===== src/rtl/fifo_async_rst.sv =====
// Single-clock first-word-fall-through FIFO with valid/ready on both sides and an
// asynchronous active-low reset. Depth is 2**M words of Nb bits.
module fifo_async_rst #(
  parameter int unsigned Nb = 48,
  parameter int unsigned M  = 2
) (
  input  logic          clk,
  input  logic          reset_n,
  input  logic          in_valid,
  output logic          in_ready,
  input  logic [Nb-1:0] in_data,
  output logic [M:0]    in_count,
  output logic          out_valid,
  input  logic          out_ready,
  output logic [Nb-1:0] out_data,
  output logic [M:0]    out_count
);

  localparam int unsigned D         = 2 ** M;
  localparam logic [M:0]  CountFull = (M + 1)'(D);

  logic [Nb-1:0] mem_q [D];
  logic [M-1:0]  wr_ptr_q, wr_ptr_d;
  logic [M-1:0]  rd_ptr_q, rd_ptr_d;
  logic [M:0]    count_q, count_d;
  logic          wr_en, rd_en;

  // Handshake flags come only from the registered count, never from in_valid/out_ready.
  assign in_ready  = (count_q != CountFull);
  assign out_valid = (count_q != '0);
  assign wr_en     = in_valid && in_ready;
  assign rd_en     = out_valid && out_ready;

  // Storage is not reset; gating with out_valid keeps out_data at zero when empty.
  assign out_data  = out_valid ? mem_q[rd_ptr_q] : '0;
  assign in_count  = count_q;
  assign out_count = count_q;

  always_comb begin
    wr_ptr_d = wr_ptr_q;
    rd_ptr_d = rd_ptr_q;
    count_d  = count_q;
    if (wr_en) wr_ptr_d = wr_ptr_q + 1'b1;
    if (rd_en) rd_ptr_d = rd_ptr_q + 1'b1;
    case ({wr_en, rd_en})
      2'b10:   count_d = count_q + 1'b1;
      2'b01:   count_d = count_q - 1'b1;
      default: count_d = count_q;
    endcase
  end

  always_ff @(posedge clk or negedge reset_n) begin
    if (!reset_n) begin
      wr_ptr_q <= '0;
      rd_ptr_q <= '0;
      count_q  <= '0;
    end else begin
      wr_ptr_q <= wr_ptr_d;
      rd_ptr_q <= rd_ptr_d;
      count_q  <= count_d;
    end
  end

  always_ff @(posedge clk) begin
    if (wr_en && reset_n) mem_q[wr_ptr_q] <= in_data;
  end

`ifndef SYNTHESIS
  // An underflow wraps count above D, so one bound catches both directions.
  always_ff @(posedge clk) begin
    if (reset_n) begin
      assert (count_q <= CountFull)
        else $error("fifo_async_rst: count %0d out of range", count_q);
      assert (count_q[M-1:0] == M'(wr_ptr_q - rd_ptr_q))
        else $error("fifo_async_rst: count disagrees with pointers");
    end
  end
`endif

endmodule


===== config.mk =====
export PLATFORM = asap7
export DESIGN_NAME = fifo_async_rst
export DESIGN_NICKNAME = d
export VERILOG_FILES = /design/src/rtl/fifo_async_rst.sv
export SDC_FILE = /design/constraint.sdc
export NUM_CORES = 1
export LEC_CHECK = 0
export ABC_AREA = 1
export BUFFER_PORTS_ARGS = -buffer_cell BUFx2_ASAP7_75t_R
export CAP_MARGIN = 10
export CORE_UTILIZATION = 60
export CORNER = BC
export CTS_CLUSTER_SIZE = 8
export DETAILED_ROUTE_END_ITERATION = 8
export MAX_ROUTING_LAYER = M5
export PLACE_DENSITY_LB_ADDON = 0.3
export SETUP_SLACK_MARGIN = 20.0
export SYNTH_ARGS = -nofsm -noshare
export SYNTH_HDL_FRONTEND = slang
export SYNTH_SLANG_ARGS = --single-unit

===== constraint.sdc =====
# times in ps, capacitances in fF
create_clock -name clk -period 210 [get_ports clk]
set_input_delay 42 -clock clk [delete_from_list [all_inputs] [get_ports clk]]
set_output_delay 42 -clock clk [all_outputs]
set_load 2 [all_outputs]

After elaboration in Yosys (flattened, before gate mapping)
Memory sizes are Yosys's and may differ from the RTL's.
Cells that the tools add are included.
{ "word_totals": {"elab_cells": 20, "out_inout_bits": 56, "input_bits": 52, "n_memories": 1, "register_bits": 7, "ramBits": 192} }
{ "memory_table": {"columns": ["name", "words", "width", "read_ports", "rd_ports_with_merged_regs", "write_ports", "line", "rtl"], "rows": [
  ["mem_q", 4, 48, 1, 0, 1, "22", "logic [Nb-1:0] mem_q [D];"]
]} }
{ "op_classes": {"n_eq_ne": 3, "muxes": 4, "n_addsub": 4, "n_reduce_logical": 5} }
{ "ops": {"columns": ["operator", "n"], "rows": [
  ["$mux 48", 1],
  ["$pmux 3 s2", 1],
  ["$add 2x1->2 const B", 2],
  ["$add 3x1->3 const B", 1],
  ["$logic_and 1x1->1", 3],
  ["$ne 3x3->1 const B", 1],
  ["$reduce_bool 3->1", 1],
  ["$sub 3x1->3 const B", 1],
  ["$eq 2x1->1 const B", 1],
  ["$eq 2x2->1 const B", 1],
  ["$mux 1", 2],
  ["$reduce_bool 2->1", 1]
]} }

Depth between registers and ports, before layout
Gate-level depths: netlist of run 1.
{ "logic_depth": {"ltp_word": 5, "ltp_mapped": 8, "ltp_nobuf": 6} }

Worst setup path before layout of run 1
No wires, ideal clock.
{ "synth_path": {"path_kind": "reg2out", "from": "register count_q[2] (netlist: in_count[2])", "to": "output port out_data[28]", "path_buffers": 2, "t_arrival_ps": 169.1, "t_required_ps": 168.0, "path_stages_with_launch": 6, "setup_slack_ps": -1.1, "cell_sequence": "DFFASRHQNx1 -> INVx1 -> NOR2x1 -> BUFx3 -> BUFx3 -> AOI21x1"} }
{ "synth_between": {"elab_chain_cells": 2} }
{ "synth_rtl": {"columns": ["element", "line", "rtl"], "rows": [
  ["start: declaration", "25", "logic [M:0] count_q, count_d;"],
  ["start signal: assignment", "60", "count_q <= count_d;"],
  ["$reduce_bool 3->1", "30", "assign out_valid = (count_q != '0);"],
  ["$mux 48", "35", "assign out_data = out_valid ? mem_q[rd_ptr_q] : '0;"],
  ["end: declaration", "15", "output logic [Nb-1:0] out_data,"]
]} }
No other way between the ends.

Worst setup path after layout of run 1
{ "layout_path": {"from": "register rd_ptr_q[0]", "to": "output port out_data[35]"} }
{ "layout_between": {"elab_chain_cells": 2} }
{ "layout_rtl": {"columns": ["element", "line", "rtl"], "rows": [
  ["start: declaration", "24", "logic [M-1:0] rd_ptr_q, rd_ptr_d;"],
  ["start signal: assignment", "59", "rd_ptr_q <= rd_ptr_d;"],
  ["$mem_v2 4x48", null, null],
  ["$mux 48", "35", null]
]} }
No other way between the ends.

==> impl_metrics.xml, run 1 <==
<?xml version="1.0" encoding="UTF-8"?>
<metrics>
  <group name="pwr">
    <metric name="intPower" unit="mW">6.290</metric>
    <metric name="power_density" unit="nW/µm²">56200</metric>
    <metric name="seq_power_share" unit="">0.311</metric>
    <metric name="p_sw" unit="mW">4.011</metric>
    <metric name="power.clock.fraction" unit="">0.117</metric>
    <metric name="p_leak" unit="nW">111.9</metric>
    <metric name="swShare" unit="">0.3893</metric>
    <metric name="vdd_ir_drop_max" unit="µV">18320</metric>
    <metric name="combinationalPowerShare" unit="">0.572</metric>
  </group>
  <group name="clock_network">
    <metric name="tritoncts_num_sinks" unit="">199</metric>
    <metric name="htree_levels" unit="">4</metric>
    <metric name="latest_clock_arrival_within_the_worst_skew_pair" unit="ps">65</metric>
    <metric name="clockRootBuffer" unit="">BUFx4_ASAP7_75t_R</metric>
    <metric name="clkTransAtPathRegs" unit="ps">16</metric>
    <metric name="num_cts_buffers" unit="">17</metric>
    <metric name="cts_tree" unit="">done</metric>
    <metric name="cts_max_path_buffers" unit="">2</metric>
  </group>
  <group name="synthesis">
    <metric name="ys.warnings.count" unit="">1</metric>
    <metric name="synthesis.instances" unit="">1120</metric>
    <metric name="synth_cell_types" unit="">23</metric>
    <metric name="synth_top_area_share" unit="">0.3854</metric>
    <metric name="ys_dominant_reg_cell" unit="">DFFHQNx1_ASAP7_75t_R</metric>
    <metric name="postSynthRegisterBits" unit="">199</metric>
    <metric name="synth_commonest_cells" unit="">337 x AO21x1_ASAP7_75t_R, 195 x OAI21x1_ASAP7_75t_R, 192 x DFFHQNx1_ASAP7_75t_R, 107 x INVx1_ASAP7_75t_R, 88 x BUFx2_ASAP7_75t_R</metric>
    <metric name="async_flop_share" unit="">0.03518</metric>
    <metric name="yosys-top-cells-area" unit="">DFFHQNx1_ASAP7_75t_R 39%, AO21x1_ASAP7_75t_R 20%, OAI21x1_ASAP7_75t_R 16%, NAND3x1_ASAP7_75t_R 5.3%, BUFx2_ASAP7_75t_R 4.4%</metric>
    <metric name="netlist_area" unit="µm²">145.3</metric>
    <metric name="synth_sequential_area_ratio" unit="">0.4037</metric>
    <metric name="netlist.top_cell.by_area" unit="">DFFHQNx1_ASAP7_75t_R</metric>
    <metric name="synth.most_common_cell" unit="">AO21x1_ASAP7_75t_R</metric>
    <metric name="syn_avg_cell_area" unit="µm²">0.1297</metric>
  </group>
  <group name="global_route">
    <metric name="grt.total_usage" unit="">0.1672</metric>
    <metric name="grt_first_pass_wirelength" unit="µm">5070</metric>
    <metric name="grt_pass1_vias" unit="">10158</metric>
    <metric name="globalRouteOverflowTotal" unit="">0</metric>
    <metric name="grt_start_max_net_pins" unit="">51</metric>
  </group>
  <group name="sta">
    <metric name="final.min_clock_period" unit="ps">274.7</metric>
    <metric name="worst-slew-pin-transition" unit="ps">137.2</metric>
    <metric name="period_share" unit="">1.308</metric>
    <metric name="finalHoldViolCount" unit="">0</metric>
    <metric name="max_freq" unit="MHz">3640</metric>
    <metric name="final_critical_path_setup_slack" unit="ps">-64.72</metric>
    <metric name="timing.final.setup_violations" unit="">245</metric>
    <metric name="hold-worst-slack" unit="ps">4.091</metric>
    <metric name="clock-skew-final" unit="ps">4.867</metric>
    <metric name="max-slew-margin-rel" unit="">0.5714</metric>
    <metric name="grt_setup_unrepaired" unit="">yes</metric>
    <metric name="report.final.slew_viol_count" unit="">0</metric>
  </group>
  <group name="cells_and_area">
    <metric name="antenna-diode-count" unit="">0</metric>
    <metric name="drive_gt1_frac" unit="">0.2726</metric>
    <metric name="nets_final" unit="">1400</metric>
    <metric name="area_growth" unit="%">26.18</metric>
    <metric name="finalCoreUtilization" unit="">0.7684</metric>
  </group>
  <group name="setup_path">
    <metric name="worst_r2r_path_depth" unit="">10</metric>
    <metric name="timing.critical_path.fanout_max" unit="">50</metric>
    <metric name="cp_data_required_time" unit="ps">168</metric>
    <metric name="crit_path_category" unit="">reg -&gt; out</metric>
    <metric name="arrival" unit="ps">233</metric>
    <metric name="launch_point_of_the_worst_reg_to_reg_path" unit="">in_count[0]</metric>
    <metric name="cp-end-kind" unit="">primary output</metric>
    <metric name="worst_setup_path_start_kind" unit="">register</metric>
    <metric name="r2r_setup_slack" unit="ps">-22</metric>
    <metric name="reg2reg_to" unit="">mem_q[1][35]</metric>
  </group>
  <group name="worst_hold_path">
    <metric name="hold_depth" unit="">4</metric>
    <metric name="hold-path-endpoint" unit="">mem_q[3][15]</metric>
    <metric name="hold_path.startpoint" unit="">in_data[15]</metric>
    <metric name="worstHoldPathType" unit="">in -&gt; reg</metric>
  </group>
  <group name="detailed_routing">
    <metric name="drt_pre_antenna_iters" unit="">4</metric>
    <metric name="wl_m3" unit="µm">1927</metric>
    <metric name="detail_route.wirelength.m2" unit="µm">1226</metric>
    <metric name="drt_iter0_drc" unit="">240</metric>
    <metric name="viasPerCell" unit="">7.713</metric>
    <metric name="route.antenna.remaining_nets" unit="">0</metric>
    <metric name="totalWireLength" unit="µm">3688</metric>
    <metric name="overall_via_count_from_detail_route" unit="">11377</metric>
    <metric name="number_of_design_rule_violations_left_after_detail_routing" unit="">0</metric>
    <metric name="m4_wirelength" unit="µm">454</metric>
    <metric name="detail_route.wl_per_cell" unit="µm">2.500</metric>
  </group>
  <group name="floorplan">
    <metric name="die-area" unit="µm²">308.3</metric>
    <metric name="rows" unit="">57</metric>
    <metric name="die_height" unit="µm">17.56</metric>
    <metric name="core_footprint" unit="µm²">238.5</metric>
    <metric name="die_width" unit="µm">17.56</metric>
    <metric name="starting_density_of_the_core" unit="">0.6090</metric>
    <metric name="io_pins" unit="">108</metric>
  </group>
  <group name="outcome">
    <metric name="run_status" unit="">finished with violations</metric>
    <metric name="failed_checks" unit="">negative setup slack</metric>
  </group>
  <group name="place">
    <metric name="place_worst_setup_slack" unit="ps">8.605</metric>
    <metric name="placement.io_buffers" unit="">107</metric>
    <metric name="place_hpwl" unit="µm">1999</metric>
    <metric name="finalWeightedCongestion" unit="">0.6324</metric>
  </group>
  <group name="flow_run">
    <metric name="maxCapViolations" unit="">0</metric>
  </group>
</metrics>
-- worst max path at each step --
stage,from,to,depth (start not counted)
after floorplan,in_count[0],mem_q[1][27],8
after CTS,rd_ptr_q[1],out_data[37],8
after detailed placement,rd_ptr_q[1],out_data[35],6
after global placement,rd_ptr_q[1],out_data[35],6
after global routing,rd_ptr_q[1],out_data[0],8
final,rd_ptr_q[0],out_data[35],5
-- worst max-delay path: stages (launching register included) --
cell	delay (ps)
DFFASRHQNx1_ASAP7_75t_R	47
BUFx6f_ASAP7_75t_R	29
AO21x1_ASAP7_75t_R	26
AO21x1_ASAP7_75t_R	18
AOI21x1_ASAP7_75t_R	11
BUFx3_ASAP7_75t_R	17
-- through the flow --
| stage | area (µm²) | total power [mW] | TNS [ps] | cells |
|---|---|---|---|---|
| 6_report | 183.3 | 10.30 | -5206 | 1475 |
| 5_1_grt | 183.3 | 10.56 | -6170 | 1475 |
| 4_1_cts | 171.9 | 9.758 | -2745 | 1415 |
| 3_5_place_dp | 155.1 | 8.154 | 0 | 1298 |
| 3_3_place_gp | 155.1 | 8.100 | 0 | 1298 |
| 2_1_floorplan | 146.4 | 7.260 | 0 | 1126 |
-- per-layer routing --
layer | part of all wire | track usage
M6 | 0 | -
M4 | 0.12 | 0.02284
M2 | 0.33 | 0.2955
M7 | 0 | -
M5 | 0.022 | 0.02576
M3 | 0.52 | 0.2766
-- sequential cells by signal (all words and copies together) (netlist names) --
| signal | cells |
|---|---|
| rd_ptr_q | 2 |
| in_count | 3 |
| wr_ptr_q | 2 |
| mem_q | 192 |
-- repair_timing --
| item | 4_1_cts | 5_1_grt |
|---|---|---|
| gates resized for setup | 129 | 133 |
| endpoints found under the hold margin | 174 | 0 |
| setup buffers | 21 | 35 |
| cloned | 14 | 25 |
| hold buffers | 50 | 0 |
| pin swaps | 67 | 166 |
| setup endpoints to repair | 243 | 248 |
-- layout make-up --
type	count	area [µm²]
Tie cell	7	0.3062
Clock buffer	23	4.461
Tap cell	114	3.324
Fill cell	1043	55.23
Sequential cell	199	58.64
Clock inverter	9	1.181
Timing Repair Buffer	309	36.00
Multi-Input combinational cell	707	74.50
Inverter	107	4.870
-- layout by cell type (no fill, tap or decap), types with 3 or more instances in the layout --
master                   Yosys  final
AOI21x1_ASAP7_75t_R         49     49
AO21x1_ASAP7_75t_R         337    337
INVx2_ASAP7_75t_R            0      3
INVx1_ASAP7_75t_R          107    101
NAND3x1_ASAP7_75t_R         48     42
DFFASRHQNx1_ASAP7_75t_R      7      7
XOR2x2_ASAP7_75t_R           5      5
NAND2x1_ASAP7_75t_R         56     53
BUFx4_ASAP7_75t_R            0      3
OAI21x1_ASAP7_75t_R        195    195
DFFHQNx1_ASAP7_75t_R       192    192
BUFx6f_ASAP7_75t_R          10     70
TIEHIx1_ASAP7_75t_R          1      7
NAND3x2_ASAP7_75t_R          0      6
BUFx12f_ASAP7_75t_R          0     35
BUFx3_ASAP7_75t_R            7     91
INVx6_ASAP7_75t_R            0      5
BUFx2_ASAP7_75t_R           88    104
NOR2x1_ASAP7_75t_R           6      5
BUFx10_ASAP7_75t_R           0     16
NAND2x2_ASAP7_75t_R          3      6
BUFx4f_ASAP7_75t_R           1     11
-- power by group through the flow --
| stage | Sequential, mW | Clock [mW] | Combinational (mW) |
|---|---|---|---|
| after floorplan | 3.20 | 0 | 4.06 |
| after global placement | 3.24 | 0 | 4.86 |
| after detailed placement | 3.25 | 0 | 4.91 |
| after CTS | 3.19 | 1.20 | 5.37 |
| after global routing | 3.24 | 1.23 | 6.09 |
| final | 3.21 | 1.20 | 5.89 |
-- cell families (layout without fill, tap and decap cells) --
group,Yosys count,in the layout,synth area share
xor gates and xnor gates,6,6,0.006625
AOI/OAI and AO/OA,583,583,0.4006
DFF,199,199,0.4037
buffers and inverters,213,448,0.09144
other,1,7,0.0003011
and+or+nand+nor,118,118,0.09736
No activity file was read; power rests on OpenSTA's default activity.
==> run 2, diff against run 1 <==
--- a/config.mk
+++ b/config.mk
@@ -14,7 +14,7 @@
 export DETAILED_ROUTE_END_ITERATION = 8
 export MAX_ROUTING_LAYER = M5
 export PLACE_DENSITY_LB_ADDON = 0.3
-export SETUP_SLACK_MARGIN = 20.0
+export SETUP_SLACK_MARGIN = 50.0
 export SYNTH_ARGS = -nofsm -noshare
 export SYNTH_HDL_FRONTEND = slang
 export SYNTH_SLANG_ARGS = --single-unit
==> impl_metrics.xml, run 2 (synthesis results as in run 1) <==
<?xml version="1.0" encoding="UTF-8"?>
<metrics>
  <group name="floorplan">
    <metric name="die_height" unit="µm">17.56</metric>
    <metric name="core_footprint" unit="µm²">238.5</metric>
    <metric name="io_pins" unit="">108</metric>
    <metric name="die_width" unit="µm">17.56</metric>
    <metric name="die-area" unit="µm²">308.3</metric>
    <metric name="rows" unit="">57</metric>
    <metric name="starting_density_of_the_core" unit="">0.6090</metric>
  </group>
  <group name="detailed_routing">
    <metric name="viasPerCell" unit="">8.069</metric>
    <metric name="drt_iter0_drc" unit="">158</metric>
    <metric name="overall_via_count_from_detail_route" unit="">12023</metric>
    <metric name="detail_route.wl_per_cell" unit="µm">2.770</metric>
    <metric name="totalWireLength" unit="µm">4127</metric>
    <metric name="route.antenna.remaining_nets" unit="">0</metric>
    <metric name="number_of_design_rule_violations_left_after_detail_routing" unit="">0</metric>
    <metric name="drt_pre_antenna_iters" unit="">4</metric>
  </group>
  <group name="cells_and_area">
    <metric name="antenna-diode-count" unit="">0</metric>
    <metric name="post_layout_nonfiller_instances" unit="">1490</metric>
    <metric name="finalCoreUtilization" unit="">0.7888</metric>
    <metric name="drive_gt1_frac" unit="">0.2827</metric>
    <metric name="final_cell_area" unit="µm²">188.1</metric>
    <metric name="area_growth" unit="%">29.52</metric>
    <metric name="fillCellCount" unit="">916</metric>
    <metric name="top_register" unit="">mem_q</metric>
    <metric name="nets_final" unit="">1415</metric>
    <metric name="regArea" unit="µm²">58.64</metric>
    <metric name="largest_register_ff_count" unit="">192</metric>
    <metric name="layout.cells.most_common_list" unit="">337 x AO21x1_ASAP7_75t_R, 195 x OAI21x1_ASAP7_75t_R, 192 x DFFHQNx1_ASAP7_75t_R</metric>
    <metric name="layout_commonest_cell" unit="">AO21x1_ASAP7_75t_R</metric>
    <metric name="multi_input_area" unit="µm²">75.10</metric>
  </group>
  <group name="setup_path">
    <metric name="timing.critical_path.fanout_max" unit="">8</metric>
    <metric name="cp-end-kind" unit="">primary output</metric>
    <metric name="cp_data_required_time" unit="ps">168</metric>
    <metric name="worst_r2r_path_depth" unit="">11</metric>
    <metric name="crit_path_category" unit="">reg -&gt; out</metric>
    <metric name="r2r_setup_slack" unit="ps">-26</metric>
    <metric name="arrival" unit="ps">236</metric>
    <metric name="launch_point_of_the_worst_reg_to_reg_path" unit="">in_count[0]</metric>
    <metric name="reg2reg_to" unit="">mem_q[3][28]</metric>
    <metric name="worst_setup_path_start_kind" unit="">register</metric>
  </group>
  <group name="pwr">
    <metric name="combinationalPowerShare" unit="">0.576</metric>
    <metric name="vdd_ir_drop_max" unit="µV">20040</metric>
    <metric name="p_leak" unit="nW">116.6</metric>
    <metric name="seq_power_share" unit="">0.301</metric>
    <metric name="power_density" unit="nW/µm²">56750</metric>
    <metric name="power.total" unit="mW">10.68</metric>
    <metric name="swShare" unit="">0.3913</metric>
    <metric name="p_sw" unit="mW">4.178</metric>
    <metric name="power.clock.fraction" unit="">0.123</metric>
    <metric name="intPower" unit="mW">6.499</metric>
  </group>
  <group name="sta">
    <metric name="max-slew-margin-rel" unit="">0.5639</metric>
    <metric name="clock-skew-final" unit="ps">5.870</metric>
    <metric name="timing.final.setup_violations" unit="">246</metric>
    <metric name="worst-slew-pin-transition" unit="ps">139.5</metric>
    <metric name="final.min_clock_period" unit="ps">278.0</metric>
    <metric name="grt_setup_unrepaired" unit="">yes</metric>
    <metric name="setup_tns" unit="ps">-5940</metric>
    <metric name="finalHoldViolCount" unit="">0</metric>
    <metric name="period_share" unit="">1.324</metric>
    <metric name="hold-worst-slack" unit="ps">0.3957</metric>
    <metric name="final_critical_path_setup_slack" unit="ps">-67.96</metric>
    <metric name="report.final.slew_viol_count" unit="">0</metric>
    <metric name="max_freq" unit="MHz">3598</metric>
  </group>
  <group name="outcome">
    <metric name="run_status" unit="">finished with violations</metric>
    <metric name="failed_checks" unit="">negative setup slack</metric>
  </group>
  <group name="worst_hold_path">
    <metric name="hold-path-endpoint" unit="">mem_q[3][6]</metric>
    <metric name="hold_depth" unit="">4</metric>
    <metric name="worstHoldPathType" unit="">in -&gt; reg</metric>
    <metric name="hold_path.startpoint" unit="">in_data[6]</metric>
  </group>
  <group name="clock_network">
    <metric name="htree_levels" unit="">4</metric>
    <metric name="cts_max_path_buffers" unit="">2</metric>
    <metric name="clockRootBuffer" unit="">BUFx4_ASAP7_75t_R</metric>
    <metric name="latest_clock_arrival_within_the_worst_skew_pair" unit="ps">66</metric>
    <metric name="clkTransAtPathRegs" unit="ps">17</metric>
    <metric name="cts_tree" unit="">done</metric>
    <metric name="num_cts_buffers" unit="">17</metric>
    <metric name="tritoncts_num_sinks" unit="">199</metric>
  </group>
  <group name="global_route">
    <metric name="globalRouteOverflowTotal" unit="">0</metric>
    <metric name="grt_start_max_net_pins" unit="">51</metric>
    <metric name="grt_pass1_vias" unit="">10536</metric>
    <metric name="grt.total_usage" unit="">0.1841</metric>
    <metric name="grt_first_pass_wirelength" unit="µm">5493</metric>
  </group>
  <group name="flow_run">
    <metric name="maxCapViolations" unit="">0</metric>
  </group>
  <group name="place">
    <metric name="placement.io_buffers" unit="">107</metric>
    <metric name="place_worst_setup_slack" unit="ps">1.928</metric>
    <metric name="place.detailed.instances" unit="">1294</metric>
    <metric name="detailed_place.area" unit="µm²">154.7</metric>
    <metric name="place_hpwl" unit="µm">1955</metric>
    <metric name="finalWeightedCongestion" unit="">0.6035</metric>
  </group>
</metrics>
-- run 2: changes by cell type in the layout (fill, tap and decap cells not counted), moves of 2 or more --
| cell | delta |
|---|---|
| BUFx12f_ASAP7_75t_R | +5 |
| BUFx16f_ASAP7_75t_R | +4 |
| BUFx3_ASAP7_75t_R | +4 |
| INVx6_ASAP7_75t_R | -4 |
| BUFx24_ASAP7_75t_R | +3 |
| BUFx4f_ASAP7_75t_R | -3 |
| INVx5_ASAP7_75t_R | +3 |
| NAND3x1_ASAP7_75t_R | -3 |
| NAND3x2_ASAP7_75t_R | +3 |
| INVx8_ASAP7_75t_R | +2 |
| NOR2x1_ASAP7_75t_R | -2 |
| NOR2x2_ASAP7_75t_R | +2 |
-- run 2: cell type report --
cell class,instances,share of cell area
repair buffers,322,0.2093
repair inverters,1,0.0002325
tie cells,7,0.001627
clock inverters,10,0.008137
inverters,107,0.02604
multi-input cells,708,0.3992
well taps,114,0.01767
clock buffers,22,0.02612
flip-flops and latches,199,0.3117
-- run 2: power by group through the flow --
stage                     Sequential, mW  Clock [mW]  Combinational, mW
after CTS                           3.19        1.29               5.44
final                               3.22        1.31               6.15
after floorplan                     3.20           0               4.13
after detailed placement            3.25           0               4.90
after global placement              3.24           0               4.86
after global routing                3.25        1.34               6.32
-- run 2: worst max-delay path by stage --
stage / from / to / slack, ps / cells after the start
final: rd_ptr_q[1] / out_data[27] / -68 / 7
after global routing: rd_ptr_q[1] / out_data[27] / -74 / 7
after CTS: rd_ptr_q[1] / out_data[47] / -63 / 6
after detailed placement: in_count[1] / mem_q[3][2] / 2 / 7
after global placement: in_count[1] / mem_q[3][2] / 5 / 7
after floorplan: in_count[0] / mem_q[1][27] / 14 / 8
-- run 2: routing by layer --
layer | GRT usage | routed length, µm | vias up
M1 | - | - | 4264
M2 | 0.3279 | 1269 | 6437
M3 | 0.2920 | 2034 | 1170
M4 | 0.03426 | 650 | 152
M5 | 0.03293 | 172 | 0
M6 | - | 0 | 0
M7 | - | 0 | -
-- run 2: timing repair --
| item | 4_1_cts | 5_1_grt |
|---|---|---|
| setup buffers | 25 | 38 |
| hold endpoints to repair | 179 | 0 |
| setup endpoints to repair | 254 | 255 |
| gates cloned | 31 | 20 |
| pin swaps | 25 | 80 |
| hold buffers | 50 | 0 |
| gates resized for setup | 129 | 145 |
-- run 2: critical path, stage by stage (launching register included) --
cell	delay, ps
DFFASRHQNx1_ASAP7_75t_R	51
INVx3_ASAP7_75t_R	20
BUFx12f_ASAP7_75t_R	19
BUFx12f_ASAP7_75t_R	13
AO21x1_ASAP7_75t_R	16
AO21x1_ASAP7_75t_R	18
AOI21x1_ASAP7_75t_R	10
BUFx3_ASAP7_75t_R	16
==> run 3, diff against run 2 <==
--- a/config.mk
+++ b/config.mk
@@ -8,8 +8,9 @@
 export ABC_AREA = 1
 export BUFFER_PORTS_ARGS = -buffer_cell BUFx2_ASAP7_75t_R
 export CAP_MARGIN = 10
-export CORE_UTILIZATION = 60
+export CORE_UTILIZATION = 50
 export CORNER = BC
+export CTS_BUF_LIST = BUFx4_ASAP7_75t_R
 export CTS_CLUSTER_SIZE = 8
 export DETAILED_ROUTE_END_ITERATION = 8
 export MAX_ROUTING_LAYER = M5
==> impl_metrics.xml, run 3 (synthesis results as in run 1) <==
<?xml version="1.0" encoding="UTF-8"?>
<metrics>
  <group name="setup_path">
    <metric name="reg2reg_to" unit="">mem_q[3][13]</metric>
    <metric name="crit_path_launch" unit="">rd_ptr_q[1]</metric>
    <metric name="crit_path_category" unit="">reg -&gt; out</metric>
    <metric name="cp-endpoint" unit="">out_data[1]</metric>
    <metric name="cp_data_required_time" unit="ps">168</metric>
    <metric name="r2r_setup_slack" unit="ps">-17</metric>
    <metric name="critical_path.cell_chain" unit="">INVx2, BUFx12f, AO21x1, AO21x1, AOI21x1, BUFx2</metric>
    <metric name="timing.critical_path.fanout_max" unit="">31</metric>
    <metric name="arrival" unit="ps">224</metric>
    <metric name="worst_r2r_path_depth" unit="">11</metric>
    <metric name="crit_path_max_incr_delay" unit="ps">52</metric>
    <metric name="cp_common_cell" unit="">AO21x1_ASAP7_75t_R</metric>
    <metric name="cp-end-kind" unit="">primary output</metric>
    <metric name="worst_setup_path_start_kind" unit="">register</metric>
    <metric name="timing.critical_path.slowest_stage_cell" unit="">DFFASRHQNx1_ASAP7_75t_R</metric>
    <metric name="launch_point_of_the_worst_reg_to_reg_path" unit="">in_count[1]</metric>
  </group>
  <group name="detailed_routing">
    <metric name="drt_iter0_drc" unit="">225</metric>
    <metric name="route.antenna.remaining_nets" unit="">0</metric>
    <metric name="detail_route.wl_per_cell" unit="µm">2.583</metric>
    <metric name="totalWireLength" unit="µm">3844</metric>
    <metric name="drt_pre_antenna_iters" unit="">4</metric>
    <metric name="wl_m3" unit="µm">1899</metric>
    <metric name="overall_via_count_from_detail_route" unit="">11496</metric>
    <metric name="number_of_design_rule_violations_left_after_detail_routing" unit="">0</metric>
    <metric name="m4_wirelength" unit="µm">452</metric>
    <metric name="viasPerCell" unit="">7.726</metric>
    <metric name="detail_route.wirelength.m2" unit="µm">1407</metric>
  </group>
  <group name="sta">
    <metric name="max-slew-margin-rel" unit="">0.5041</metric>
    <metric name="finalHoldViolCount" unit="">0</metric>
    <metric name="final_critical_path_setup_slack" unit="ps">-56.45</metric>
    <metric name="report.final.slew_viol_count" unit="">0</metric>
    <metric name="hold-worst-slack" unit="ps">2.236</metric>
    <metric name="clock-skew-final" unit="ps">5.137</metric>
    <metric name="final.min_clock_period" unit="ps">266.5</metric>
    <metric name="worst-slew-pin-transition" unit="ps">158.7</metric>
    <metric name="max_freq" unit="MHz">3753</metric>
    <metric name="grt_setup_unrepaired" unit="">yes</metric>
    <metric name="timing.final.setup_violations" unit="">233</metric>
    <metric name="period_share" unit="">1.269</metric>
  </group>
  <group name="floorplan">
    <metric name="die-area" unit="µm²">362.7</metric>
    <metric name="core_footprint" unit="µm²">284.7</metric>
    <metric name="io_pins" unit="">108</metric>
    <metric name="die_height" unit="µm">19.04</metric>
    <metric name="rows" unit="">62</metric>
    <metric name="starting_density_of_the_core" unit="">0.5101</metric>
    <metric name="die_width" unit="µm">19.04</metric>
  </group>
  <group name="pwr">
    <metric name="vdd_ir_drop_max" unit="µV">16510</metric>
    <metric name="p_leak" unit="nW">119.3</metric>
    <metric name="power_density" unit="nW/µm²">54030</metric>
    <metric name="power.total" unit="mW">10.10</metric>
  </group>
  <group name="global_route">
    <metric name="grt.total_usage" unit="">0.1614</metric>
    <metric name="grt_start_max_net_pins" unit="">49</metric>
    <metric name="grt_first_pass_wirelength" unit="µm">5607</metric>
    <metric name="globalRouteOverflowTotal" unit="">0</metric>
    <metric name="grt_pass1_vias" unit="">10107</metric>
  </group>
  <group name="flow_run">
    <metric name="maxCapViolations" unit="">0</metric>
  </group>
  <group name="clock_network">
    <metric name="clockRootBuffer" unit="">BUFx4_ASAP7_75t_R</metric>
    <metric name="num_cts_buffers" unit="">17</metric>
    <metric name="tritoncts_num_sinks" unit="">199</metric>
    <metric name="cts_tree" unit="">done</metric>
    <metric name="latest_clock_arrival_within_the_worst_skew_pair" unit="ps">60</metric>
    <metric name="htree_levels" unit="">4</metric>
    <metric name="clkTransAtPathRegs" unit="ps">25</metric>
    <metric name="cts_max_path_buffers" unit="">2</metric>
  </group>
  <group name="cells_and_area">
    <metric name="layout_commonest_cell" unit="">AO21x1_ASAP7_75t_R</metric>
    <metric name="area_growth" unit="%">28.63</metric>
    <metric name="largest_register_ff_count" unit="">192</metric>
    <metric name="layout.cells.most_common_list" unit="">337 x AO21x1_ASAP7_75t_R, 195 x OAI21x1_ASAP7_75t_R, 192 x DFFHQNx1_ASAP7_75t_R</metric>
    <metric name="drive_gt1_frac" unit="">0.2720</metric>
    <metric name="top_register" unit="">mem_q</metric>
    <metric name="nets_final" unit="">1403</metric>
    <metric name="fillCellCount" unit="">1370</metric>
    <metric name="antenna-diode-count" unit="">0</metric>
  </group>
  <group name="outcome">
    <metric name="failed_checks" unit="">negative setup slack</metric>
    <metric name="run_status" unit="">finished with violations</metric>
  </group>
  <group name="place">
    <metric name="placement.io_buffers" unit="">107</metric>
    <metric name="place_hpwl" unit="µm">1992</metric>
    <metric name="finalWeightedCongestion" unit="">0.6034</metric>
  </group>
  <group name="worst_hold_path">
    <metric name="worstHoldPathType" unit="">in -&gt; reg</metric>
    <metric name="hold_depth" unit="">3</metric>
  </group>
</metrics>
-- run 3: final cells by class --
type / count / area [µm²] / share of cell area
Multi-Input combinational cell: 707 / 73.77 / 0.3948
Clock inverter: 15 / 2.289 / 0.01225
Inverter: 107 / 4.928 / 0.02638
Clock buffer: 17 / 1.735 / 0.009286
Timing Repair Buffer: 312 / 41.55 / 0.2224
Tie cell: 7 / 0.3062 / 0.001639
Tap cell: 124 / 3.616 / 0.01935
Sequential cell: 199 / 58.64 / 0.3139
-- run 3: worst min-delay path by stage --
stage                       startpoint      endpoint  slack [ps]
final                      in_data[14]  mem_q[3][14]           2
after floorplan                reset_n   in_count[0]          25
after detailed placement  mem_q[0][19]  mem_q[0][19]          43
after global placement    mem_q[1][23]  mem_q[1][23]          42
after CTS                  in_data[34]  mem_q[3][34]        0.05
after global routing       in_data[14]  mem_q[3][14]         0.2
-- run 3: metal layers --
metal  GRT usage  share of wire  up-vias
M2        0.3004           0.37     6331
M7             -              0        -
M3        0.2517           0.49      835
M4       0.02427           0.12       84
M1             -              -     4246
M6             -              0        0
M5       0.02480          0.022        0
-- run 3: per-stage QoR --
step | instance area (µm²) | util | instances | TNS (ps) | setup slack (ps)
floorplan | 147.2 | - | 1126 | 0 | 14.18
global placement | 154.4 | 0.5423 | 1295 | 0 | 6.569
detailed placement | 154.4 | 0.5423 | 1295 | 0 | 3.783
CTS | 180.5 | 0.6339 | 1455 | -2886 | -52.01
global route | 186.8 | 0.6562 | 1488 | -5576 | -62.25
finish | 186.8 | 0.6562 | 1488 | -4126 | -56.45
-- run 3: timing repair --
action | CTS | global route
endpoints found under the setup margin | 254 | 255
setup buffers | 38 | 22
hold buffers | 40 | 4
pin swaps | 105 | 87
gates resized for setup | 207 | 66
gates cloned | 50 | 7
endpoints found under the hold margin | 68 | 10
-- run 3: report_power, final --
| part | leakage (nW) | switching [mW] | internal, mW |
|---|---|---|---|
| combinational | 86.1 | 3.02 | 3.03 |
| sequential | 30.6 | 0.419 | 2.77 |
| clock | 2.69 | 0.593 | 0.262 |
-- run 3: critical path, delay by kind of cell, from the launching register on --
kind / cells / cell delay [ps]
buffers and inverters: 3 / 57
AOI/OAI and AO/OA: 3 / 47
DFF: 1 / 52
